<file path="config.mk">
export PLATFORM = ihp-sg13g2
export DESIGN_NAME = microtile_edge_counter_flat
export DESIGN_NICKNAME = d
export VERILOG_FILES = /design/src/rtl/microtile_edge_counter_pkg.sv /design/src/rtl/microtile_edge_counter_if.sv /design/src/rtl/microtile_edge_counter_sync_chain.sv /design/src/rtl/microtile_edge_counter.sv /design/src/flat_wrapper.sv
export SDC_FILE = /design/constraint.sdc
export NUM_CORES = 1
export LEC_CHECK = 0
export ABC_AREA = 1
export BUFFER_PORTS_ARGS = -buffer_cell sg13g2_buf_2
export CORE_MARGIN = 20
export CORE_UTILIZATION = 35
export DETAILED_ROUTE_END_ITERATION = 16
export SLEW_MARGIN = 15
export SYNTH_ARGS = -nofsm -noshare
export SYNTH_HDL_FRONTEND = slang
export SYNTH_HIERARCHICAL = 1
export SYNTH_SLANG_ARGS = --single-unit
</file>
<file path="constraint.sdc">
create_clock -name clk -period 1.67 [get_ports clk]
set_input_delay 0.2505 -clock clk [delete_from_list [all_inputs] [get_ports clk]]
set_output_delay 0.2505 -clock clk [all_outputs]
set_load 0.05 [all_outputs]
</file>
<file path="src/rtl/microtile_edge_counter_pkg.sv">
// ---------------------------------------------------------------------------
// microtile_pkg: channel limits and ui_in bit positions for the edge counter.
// Rev 1.0
// ---------------------------------------------------------------------------
`default_nettype none

package microtile_pkg;

  localparam int MAX_CH   = 4;
  localparam int EV_LSB   = 0;
  localparam int MODE_BIT = 4;
  localparam int CLR_BIT  = 5;
  localparam int SEL_LSB  = 6;
  localparam int SEL_W    = 2;

endpackage

`default_nettype wire

</file>
<file path="src/rtl/microtile_edge_counter_if.sv">
// ---------------------------------------------------------------------------
// microtile_edge_counter_if: tile-side enable, input byte and output byte.
// Rev 1.0
// ---------------------------------------------------------------------------
`default_nettype none

interface microtile_edge_counter_if;

  logic       ena;
  logic [7:0] ui_in;
  logic [7:0] uo_out;

  modport master (output ena, output ui_in, input uo_out);
  modport slave  (input ena, input ui_in, output uo_out);

endinterface

`default_nettype wire

</file>
<file path="src/rtl/microtile_edge_counter_sync_chain.sv">
// ---------------------------------------------------------------------------
// sync_chain: 1-bit synchroniser with asynchronous active-low reset.
// Rev 1.0
// ---------------------------------------------------------------------------
`default_nettype none

module sync_chain #(
  parameter int STAGES = 2
) (
  input  logic clk,
  input  logic rst_n,
  input  logic d,
  output logic q
);

  logic [STAGES-1:0] stage;

  always_ff @(posedge clk or negedge rst_n) begin
    if (!rst_n) begin
      stage <= '0;
    end else begin
      stage <= {stage[STAGES-2:0], d};
    end
  end

  assign q = stage[STAGES-1];

endmodule

`default_nettype wire

</file>
<file path="src/rtl/microtile_edge_counter.sv">
// ---------------------------------------------------------------------------
// microtile_edge_counter: per-channel edge counters with clear, enable,
// rising/both-edge mode and a combinational channel-select output mux.
// Rev 1.0
// ---------------------------------------------------------------------------
`default_nettype none

module microtile_edge_counter
  import microtile_pkg::*;
#(
  parameter int NUM_CH      = 4,
  parameter int CNT_W       = 8,
  parameter int SYNC_STAGES = 2,
  parameter bit SATURATE    = 1'b0
) (
  input  logic                      clk,
  input  logic                      rst_n,
  microtile_edge_counter_if.slave   bus
);

  localparam logic [CNT_W-1:0] CNT_MAX = '1;
  localparam logic [CNT_W-1:0] CNT_ONE = CNT_W'(1);

  if (NUM_CH < 1 || NUM_CH > MAX_CH) begin : g_bad_num_ch
    $error("NUM_CH must be in 1..%0d", MAX_CH);
  end
  if (CNT_W < 2 || CNT_W > 8) begin : g_bad_cnt_w
    $error("CNT_W must be in 2..8");
  end
  if (SYNC_STAGES < 2 || SYNC_STAGES > 3) begin : g_bad_sync
    $error("SYNC_STAGES must be in 2..3");
  end

  logic [CLR_BIT:0] synced;

  for (genvar b = 0; b <= CLR_BIT; b++) begin : g_sync
    sync_chain #(.STAGES(SYNC_STAGES)) u_sync (
      .clk   (clk),
      .rst_n (rst_n),
      .d     (bus.ui_in[b]),
      .q     (synced[b])
    );
  end

  // Event bits above NUM_CH are synchronised but deliberately ignored.
  logic unused_synced;
  assign unused_synced = ^synced;

  logic              mode;
  logic              clear;
  logic [NUM_CH-1:0] ev_now;
  logic [NUM_CH-1:0] ev_prev;
  logic [NUM_CH-1:0] ev_hit;

  assign mode   = synced[MODE_BIT];
  assign clear  = synced[CLR_BIT];
  assign ev_now = synced[EV_LSB +: NUM_CH];

  // History keeps tracking while ena is low, so missed edges are never replayed.
  always_ff @(posedge clk or negedge rst_n) begin
    if (!rst_n) begin
      ev_prev <= '0;
    end else begin
      ev_prev <= ev_now;
    end
  end

  assign ev_hit = (ev_now & ~ev_prev) | ({NUM_CH{mode}} & ~ev_now & ev_prev);

  logic [CNT_W-1:0] cnt [NUM_CH];

  for (genvar ch = 0; ch < NUM_CH; ch++) begin : g_cnt
    always_ff @(posedge clk or negedge rst_n) begin
      if (!rst_n) begin
        cnt[ch] <= '0;
      end else if (clear) begin
        cnt[ch] <= '0;
      end else if (bus.ena && ev_hit[ch]) begin
        if (cnt[ch] == CNT_MAX) begin
          cnt[ch] <= SATURATE ? CNT_MAX : '0;
        end else begin
          cnt[ch] <= cnt[ch] + CNT_ONE;
        end
      end
    end
  end

  logic [SEL_W-1:0] sel;
  logic [7:0]       mux_out;

  assign sel = bus.ui_in[SEL_LSB +: SEL_W];

  always_comb begin
    mux_out = 8'h00;
    for (int ch = 0; ch < NUM_CH; ch++) begin
      if (sel == SEL_W'(ch)) begin
        mux_out = 8'(cnt[ch]);
      end
    end
  end

  assign bus.uo_out = mux_out;

endmodule

`default_nettype wire

</file>
<file path="src/flat_wrapper.sv">
// flat-port wrapper written by rule: the top's interface ports become plain ports
module microtile_edge_counter_flat import microtile_pkg::*;
#(
  parameter int NUM_CH      = 4,
  parameter int CNT_W       = 8,
  parameter int SYNC_STAGES = 2,
  parameter bit SATURATE    = 1'b0
)
  (clk, rst_n, bus_ena, bus_ui_in, bus_uo_out);
  microtile_edge_counter_if bus_i ();
  input  logic clk;
  input  logic rst_n;
  input wire logic [$bits(bus_i.ena)-1:0] bus_ena;
  input wire logic [$bits(bus_i.ui_in)-1:0] bus_ui_in;
  output wire logic [$bits(bus_i.uo_out)-1:0] bus_uo_out;
  assign bus_i.ena = bus_ena;
  assign bus_i.ui_in = bus_ui_in;
  assign bus_uo_out = bus_i.uo_out;
  microtile_edge_counter #(.NUM_CH(NUM_CH), .CNT_W(CNT_W), .SYNC_STAGES(SYNC_STAGES), .SATURATE(SATURATE)) u_core (.clk(clk), .rst_n(rst_n), .bus(bus_i));
endmodule
</file>
==> metrics.txt, run 1 <==
DRT Pass-1 Iters 4; sequential fraction of design power 75.4%; antenna violations before repair 0; Slew HR 86.8%; Synth area leaders dfrbpq_1 (58%), nand2_1 (8.7%), nor2_1 (6.2%), nor3_1 (5.6%), nand3_1 (3.3%); buffer depth of the longest clock path 2; DRC 0; worst flop-to-flop path startpoint u_core/cnt[8]; sequential element share of the synthesized area 57.8%; gr usage total 4.43%; Final #Nets 304; number of max-cap violations 0; Distinct cells, synth 20; P per Cell Area 474 nW/um^2; Overflow after GRT 0; status completed; fmax 0.820 GHz; half-perimeter wire length after placement 5300 um; Die X 148 um; final worst slack around 450 ps; combinational power share 4.0%; Core Area 11000 sq um; Data arrival, critical path 970 ps; largest area contributor in the netlist dfrbpq_1; Routed WL per cell approximately 23 um; hold path start bus_ui_in[4]; hold_ws ~110 ps; setup TNS 0 ps; FF-to-FF path depth 6; Syn Std Cell Area 4070 sq um; setup violators final 0; Area Growth Syn to Fin 8.69%; Port Buffers 18; I/O pins 19; Vias/cell around 6.1; worst hold path type input pin to register; Post-Syn Instances roughly 260; Compound-Gate Fraction of Synth Area 5.30%; WHS Path Cells 1; Pleak 420 nW; post-synthesis mux area share 0%; largest family of logic cells by synthesized area simple AND/OR/NAND/NOR gates; Root Buffer buf_4; std cell rows 27; pin count of the biggest net entering global routing 9; fin area 4430 sq um; Mean Syn Cell Area 16.0 sq um; Worst R2R Setup Slack 690 ps; critical path capture point type primary output; number of fill cells 708; Yosys reg bits between 40 and 50; Die Height 148 um; max-fanout violation count 0; Clock Pin Slew Worst Setup and Hold Paths 40 ps; Final period util 73.1%; critical setup path kind input pin to primary output; drt first-iter violations approximately 140; first-pass GRT wire length 10900 um; detailed-route wire length 6770 um; Internal 1.79 mW; post-synthesis simple-gate area fraction 32.9%; switching share of power ~15%; syn_nets 266; final core utilization 40.3%; Setup Skew ~5.2 ps; Synth Warn # 10; Switch Pwr 0.306 mW; dpl cell area 4290 sq um; clock latency on the worst-skew pair 230 ps; Antenna diodes 0; share of the synthesized area in the top cell type 57.8%; cts repair resizes 0; Tapcells 0; CTS Sinks 48; Die ar. about 22000 sq um; share of layout cells above drive strength 1 16.2%; Final Hold Vio Count 0; Req. time, crit path 1420 ps; Starting Density 37.1%; kind of start point of the critical path input pin; clock power share 20.6%; Post-CTS Hold Fix Bufs 0; antenna viol nets, final 0; CTS tree done; Slew @ Worst Pin 332 ps; Peak VDD IR about 0.0036 V; Vias 1782; htree depth 3; # Post-CTS Setup Buffers 0; XOR/XNOR share of the synthesized area 0%; Max FO, Critical Path 8; hold endpoint u_core/g_sync[4].u_sync/stage[0]; vias in the first global route 1782; Routability Congestion 0.480; R2R Path End u_core/cnt[13]; Final Max Tran Viols 0; unrepaired setup endpoints after global routing no; post-route minimum period 1220 ps; total CTS buffers 9; DP Worst Slack 474 ps
-- worst max-delay path by stage --
stage,start,endpoint
final,bus_ui_in[7],bus_uo_out[1]
after global routing,bus_ui_in[7],bus_uo_out[3]
after CTS,bus_ui_in[7],bus_uo_out[1]
after detailed placement,bus_ui_in[7],bus_uo_out[1]
after global placement,bus_ui_in[7],bus_uo_out[1]
after floorplan,bus_ui_in[7],bus_uo_out[6]
-- synthesized netlist by cell type (all sizes together) --
| library cell | count |
|---|---|
| nand2 | 53 |
| inv | 24 |
| dfrbpq | 48 |
| nor2b | 13 |
| buf | 3 |
| a21oi | 9 |
| nand2b | 1 |
| nor2 | 43 |
| nand4 | 3 |
| a22oi | 9 |
| and2 | 1 |
| nand3 | 15 |
| o21ai | 4 |
| nor3 | 29 |
-- power by group through the flow --
stage | clock [mW] | sequential, mW | combinational [mW]
5_1_grt | 0.481 | 1.58 | 0.0943
3_5_place_dp | 0 | 1.60 | 0.0858
2_1_floorplan | 0 | 1.60 | 0.0457
6_report | 0.432 | 1.58 | 0.0844
3_3_place_gp | 0 | 1.60 | 0.0847
4_1_cts | 0.445 | 1.58 | 0.0861
-- critical path: stages --
cell and delay, ps:
buf_2 70, nor2b_1 300, a22oi_1 120, nand2_1 80, buf_2 150
-- area by class of cell --
type / instances / area, sq um / area share (%)
clock buffer: 9 / 131 / 2.95
inverter: 24 / 134 / 3.03
sequential: 48 / 2350 / 53.1
timing repair buffer: 30 / 252 / 5.70
multi-input combinational: 180 / 1560 / 35.2
-- through the flow --
step | total power, mW | std cells
2_1_floorplan | 1.64 | 255
3_3_place_gp | 1.69 | 282
3_5_place_dp | 1.69 | 282
4_1_cts | 2.11 | 291
5_1_grt | 2.16 | 291
6_report | 2.10 | 291
-- flip-flops by register name (all words and copies together) (netlist names) --
signal                      flops
u_core/cnt                     32
u_core/g_sync.u_sync/stage     12
u_core/ev_prev                  4
-- metal layers --
layer   GRT usage [%]  vias to the layer above  wire length, um
Metal2           11.5                      795             3690
Metal5              0                        -                0
Metal1              -                      950                -
Metal3           6.82                       37             2880
Metal4              0                        0              199
-- cell families after synthesis --
group | count (synthesis)
simple gates | 158
buf+inv | 27
compound gates | 22
flops | 48
-- cell usage in the layout, fill, tap and decap left out, types with 8 or more instances in the layout --
master / count
nor2_1: 35
nor3_1: 25
buf_1: 11
buf_2: 19
nand3_1: 15
a21oi_1: 9
nand2_1: 49
a22oi_1: 9
nor2_2: 8
dfrbpq_1: 48
inv_1: 22
nor2b_1: 12
buf_4: 9
No activity file was read; power rests on OpenSTA's default activity.
==> run 2, diff against run 1 <==
==> constraint.sdc (replaced) <==
create_clock -name clk -period 1.24 [get_ports clk]
set_input_delay 0.186 -clock clk [delete_from_list [all_inputs] [get_ports clk]]
set_output_delay 0.186 -clock clk [all_outputs]
set_load 0.05 [all_outputs]
==> metrics.txt, run 2 (synthesis results as in run 1) <==
Antenna diodes 0 (unchanged); post-route minimum period between 1000 and 1500 ps; Vias 1774 (-0.45%); crit path launch bus_ui_in[7]; CTS Sinks 48 (unchanged); Core Area 11000 sq um (unchanged); std cell rows 27 (unchanged); DRT Pass-1 Iters 4 (unchanged); Die ar. 21900 sq um (unchanged); Final Max Tran Viols 0 (unchanged); CTS tree done; drt first-iter violations 102 (-29%); most flop-heavy register u_core/cnt; WL Metal2 3750 um (+1.7%); Slew HR 87.5% (+0.72 points); routed wl Metal4 89 um (-55%); critical path capture point type primary output; cts repair resizes 0 (unchanged); vias in the first global route 1796 (+0.79%); Vias/cell 6.12 (-0.11%); most common cell after layout, fill and taps aside nand2_1; CP Cell Sequence buf_2 -> nor2_1 -> a22oi_1 -> nand3_1 -> buf_2; Peak VDD IR 0.00671 V (+86%); P per Cell Area 639 nW/um^2 (+35%); half-perimeter wire length after placement 5460 um (+2.9%); Area Growth Syn to Fin 8.91%; cell family with most CP delay simple AND/OR/NAND/NOR gates; max incr delay on CP 260 ps (-40 ps); Metal3 routed wirelength 3070 um (+6.6%); unrepaired setup endpoints after global routing no; Final Hold Vio Count 0 (unchanged); Multi-input gate area 1560 sq um (unchanged); most frequent cells in the layout nand2_1 (49), dfrbpq_1 (48), nor2_1 (35), nor3_1 (25), inv_1 (22); number of max-cap violations 0 (unchanged); pin count of the biggest net entering global routing 9 (unchanged); Die Height 148 um (unchanged); setup TNS 0 ps (unchanged); DRC 0 (unchanged); Routability Congestion 0.479 (-0.17%); Slew @ Worst Pin 314 ps (-17.9 ps); share of layout cells above drive strength 1 16.6% (+0.40 points); antenna viol nets, final 0 (unchanged); worst flop-to-flop path startpoint u_core/cnt[16]; buffer depth of the longest clock path 2 (unchanged); highest routed layer Metal4; Max FO, Critical Path 8 (unchanged); Setup Skew 8.12 ps (+2.88 ps); gr usage total 4.56% (+0.12 points); kind of start point of the critical path input pin; Buf+Inv Stages, Crit Path 2 (unchanged); CP most frequent cell buf_2; detailed-route wire length 6910 um (+2.1%); Starting Density 37.1% (unchanged); Die X 148 um (unchanged); Final #Nets 303 (-0.33%); Req. time, crit path 1050 ps (-370 ps); Tapcells 0 (unchanged); # Post-CTS Setup Buffers 0 (unchanged); hold_ws 40.5 ps (-69.8 ps); Final period util just under 90%; critical setup path kind input pin to primary output; total CTS buffers 9 (unchanged); Routed WL per cell 23.8 um (+2.5%); clock latency on the worst-skew pair 230 ps (about the same); worst hold path type input pin to register; Port Buffers 18 (unchanged); Pleak 421 nW (+0.11%); setup violators final 0 (unchanged); Overflow after GRT 0 (unchanged); Clock Pin Slew Worst Setup and Hold Paths 40 ps (about the same); antenna violations before repair 0 (unchanged); slowest CP cell nor2_1; Post-CTS Hold Fix Bufs 0 (unchanged); Data arrival, critical path 890 ps (-80 ps); register area 2350 sq um (unchanged); max-fanout violation count 0 (unchanged); number of fill cells 699 (-1.3%); status completed; hold path start bus_ui_in[1]; first-pass GRT wire length 11000 um (+1.8%); I/O pins 19 (unchanged); Largest register FFs 32 (unchanged); fmax 0.928 GHz; biggest regs u_core/cnt x32, u_core/g_sync.u_sync/stage x12, u_core/ev_prev x4; Root Buffer buf_4; final core utilization 40.4% (+0.083 points); htree depth 3 (unchanged)
run 2: cell types whose count changed in the layout (fill, tap and decap cells not counted), sizes merged:
cell	delta
buf	-1
run 2: final timing paths:
check                                                        end  slack (ps)  cells after the start
worst max-delay path                               bus_uo_out[4]         160                      5
worst min-delay path            u_core/g_sync[1].u_sync/stage[0]          40                      1
worst max register to register                    u_core/cnt[23]         220                      6
worst min register to register  u_core/g_sync[5].u_sync/stage[1]         190                      0
max in group asynchronous       u_core/g_sync[4].u_sync/stage[0]         670                      3
min in group asynchronous                          u_core/cnt[2]         210                      1
run 2: routing by layer:
metal	up-vias	GRT usage, %
Metal1	944	-
Metal2	806	11.5
Metal3	24	7.26
Metal4	0	0
Metal5	-	0
run 2: per-stage QoR:
stage	cells	total power [mW]	setup WS [ps]	area, sq um
floorplan	255	2.21	250	4070
global placement	281	2.27	186	4300
detailed placement	281	2.28	177	4300
CTS	290	2.86	177	4430
global route	290	2.92	85.4	4430
finish	290	2.83	162	4430
run 2: cell type report:
class	count	share of cell area, %
flip-flops and latches	48	53.0
multi-input cells	180	35.1
repair buffers	29	5.89
inverters	24	3.03
clock buffers	9	2.95
run 2: power breakdown:
| part | switching, mW | internal (mW) |
|---|---|---|
| clock network | 0.316 | 0.267 |
| registers | 0.0196 | 2.11 |
| logic | 0.0797 | 0.0376 |
| total | 0.416 | 2.42 |
==> run 3, diff against run 2 <==
--- a/config.mk
+++ b/config.mk
@@ -10,6 +10,7 @@
 export CORE_MARGIN = 20
 export CORE_UTILIZATION = 35
 export DETAILED_ROUTE_END_ITERATION = 16
+export GPL_TIMING_DRIVEN = 0
 export SLEW_MARGIN = 15
 export SYNTH_ARGS = -nofsm -noshare
 export SYNTH_HDL_FRONTEND = slang
==> metrics.txt, run 3 (synthesis results as in run 1) <==
CP Cell Sequence buf_2 -> nor2b_1 -> a22oi_1 -> nand3_1 -> buf_2; Area Growth Syn to Fin 9.18%; total CTS buffers 9 (unchanged); drt first-iter violations 84 (-18%); P per Cell Area 640 nW/um^2 (+0.18%); unrepaired setup endpoints after global routing no; max-fanout violation count 0 (unchanged); Worst R2R Setup Slack 250 ps (+30 ps); Die ar. 21900 sq um (unchanged); Slew @ Worst Pin 311 ps (-2.73 ps); fmax 0.920 GHz (-0.83%); # Post-CTS Setup Buffers 0 (unchanged); kind of start point of the critical path input pin; Metal3 routed wirelength 2970 um (-3.2%); share of layout cells above drive strength 1 16.0% (-0.51 points); Vias/cell 6.03 (-1.4%); std cell rows 27 (unchanged); antenna violations before repair 0 (unchanged); critical path capture point type primary output; worst hold path type input pin to register; Clock Pin Slew Worst Setup and Hold Paths 40 ps (about the same); htree depth 3 (unchanged); detailed-route wire length 7040 um (+1.8%); Tapcells 0 (unchanged); Port Buffers 18 (unchanged); WL Metal2 3950 um (+5.3%); Vias 1767 (-0.39%); clock latency on the worst-skew pair 230 ps (about the same); Final #Nets 306 (+0.99%); Req. time, crit path 1050 ps (about the same); Die Height 148 um (unchanged); number of fill cells 699 (unchanged); Final Hold Vio Count 0 (unchanged); Core Area 11000 sq um (unchanged); Starting Density 37.1% (unchanged); Final period util 87.7% (+0.73 points); Antenna diodes 0 (unchanged); number of max-cap violations 0 (unchanged); Peak VDD IR 0.00940 V (+40%); routed wl Metal4 115 um (+29%); setup violators final 0 (unchanged); pin count of the biggest net entering global routing 9 (unchanged); DRT Pass-1 Iters 4 (unchanged); Buf+Inv Stages, Crit Path 2 (unchanged); cts repair resizes 0 (unchanged); DRC 0 (unchanged); max incr delay on CP 270 ps (about the same); I/O pins 19 (unchanged); Data arrival, critical path 900 ps (about the same); post-route minimum period 1090 ps (+9.02 ps); CTS Sinks 48 (unchanged); Max FO, Critical Path 8 (unchanged); half-perimeter wire length after placement 5450 um (about the same); Setup Skew 6.13 ps (-2.00 ps); cell family with most CP delay simple AND/OR/NAND/NOR gates; Pleak 420 nW (about the same); critical setup path kind input pin to primary output; vias in the first global route 1805 (+0.50%); slowest CP cell nor2b_1; setup TNS 0 ps (unchanged); CTS tree done; most frequent cells in the layout nand2_1 (49), dfrbpq_1 (48), nor2_1 (35), nor3_1 (25), inv_1 (22); most common cell after layout, fill and taps aside nand2_1; Overflow after GRT 0 (unchanged); status completed; Routability Congestion 0.479 (about the same); antenna viol nets, final 0 (unchanged); most flop-heavy register u_core/cnt; highest routed layer Metal4; final core utilization 40.5% (+0.099 points); Die X 148 um (unchanged); Post-CTS Hold Fix Bufs 0 (unchanged); Slew HR 87.6% (+0.11 points); Root Buffer buf_4; buffer depth of the longest clock path 2 (unchanged); Largest register FFs 32 (unchanged); first-pass GRT wire length 11200 um (+1.6%); CP most frequent cell buf_2; Routed WL per cell 24.0 um (+0.75%); Final Max Tran Viols 0 (unchanged); biggest regs u_core/cnt x32, u_core/g_sync.u_sync/stage x12, u_core/ev_prev x4; gr usage total 4.59% (+0.037 points)
## run 3: report_power, final
group / internal [mW] / total, mW / switching [mW]
Combinational: 0.0372 / 0.121 / 0.0835
Clock: 0.267 / 0.595 / 0.327
Sequential: 2.11 / 2.13 / 0.0181
## run 3: final cells by class
type | count | area [sq um] | area share, %
flip-flops and latches | 48 | 2350 | 52.9
repair buffers | 29 | 243 | 5.47
multi-input cells | 180 | 1560 | 35.0
inverters | 24 | 134 | 3.02
plain buffers | 3 | 29.0 | 0.653
clock buffers | 9 | 131 | 2.94
## run 3: per-layer routing
metal   global-route usage (%)  vias to the layer above
Metal1                       -                      951
Metal2                    11.9                      791
Metal3                    7.08                       25
Metal4                       0                        0
Metal5                       0                        -
## run 3: worst reg2reg max path: stages (launching register included)
cell	delay, ps
dfrbpq_1	230
nand3_1	180
nor2_1	150
nand2_2	90
nor2_2	100
nand2_1	60
nand2_1	40
nor2_1	30
## run 3: path summary, 6_finish.rpt
path,from,endpoint,cells past startpoint
min in group asynchronous,rst_n,u_core/g_sync[5].u_sync/stage[0],2
hold / removal,bus_ui_in[3],u_core/g_sync[3].u_sync/stage[0],1
setup / recovery,bus_ui_in[6],bus_uo_out[2],5
hold reg to reg,u_core/g_sync[5].u_sync/stage[0],u_core/g_sync[5].u_sync/stage[1],0
max in group asynchronous,rst_n,u_core/ev_prev[1],4
setup reg to reg,u_core/cnt[8],u_core/cnt[14],7
## run 3: through the flow
stage                     setup slack (ps)  hold slack (ps)  power (mW)  cell area (sq um)  instances
after global placement                 133              184        2.27               4230        273
after global routing                  60.8             17.8        2.93               4450        293
after floorplan                        250              184        2.21               4070        255
after CTS                              131             32.6        2.87               4450        293
after detailed placement               132              184        2.28               4310        284
final                                  153             43.3        2.84               4450        293
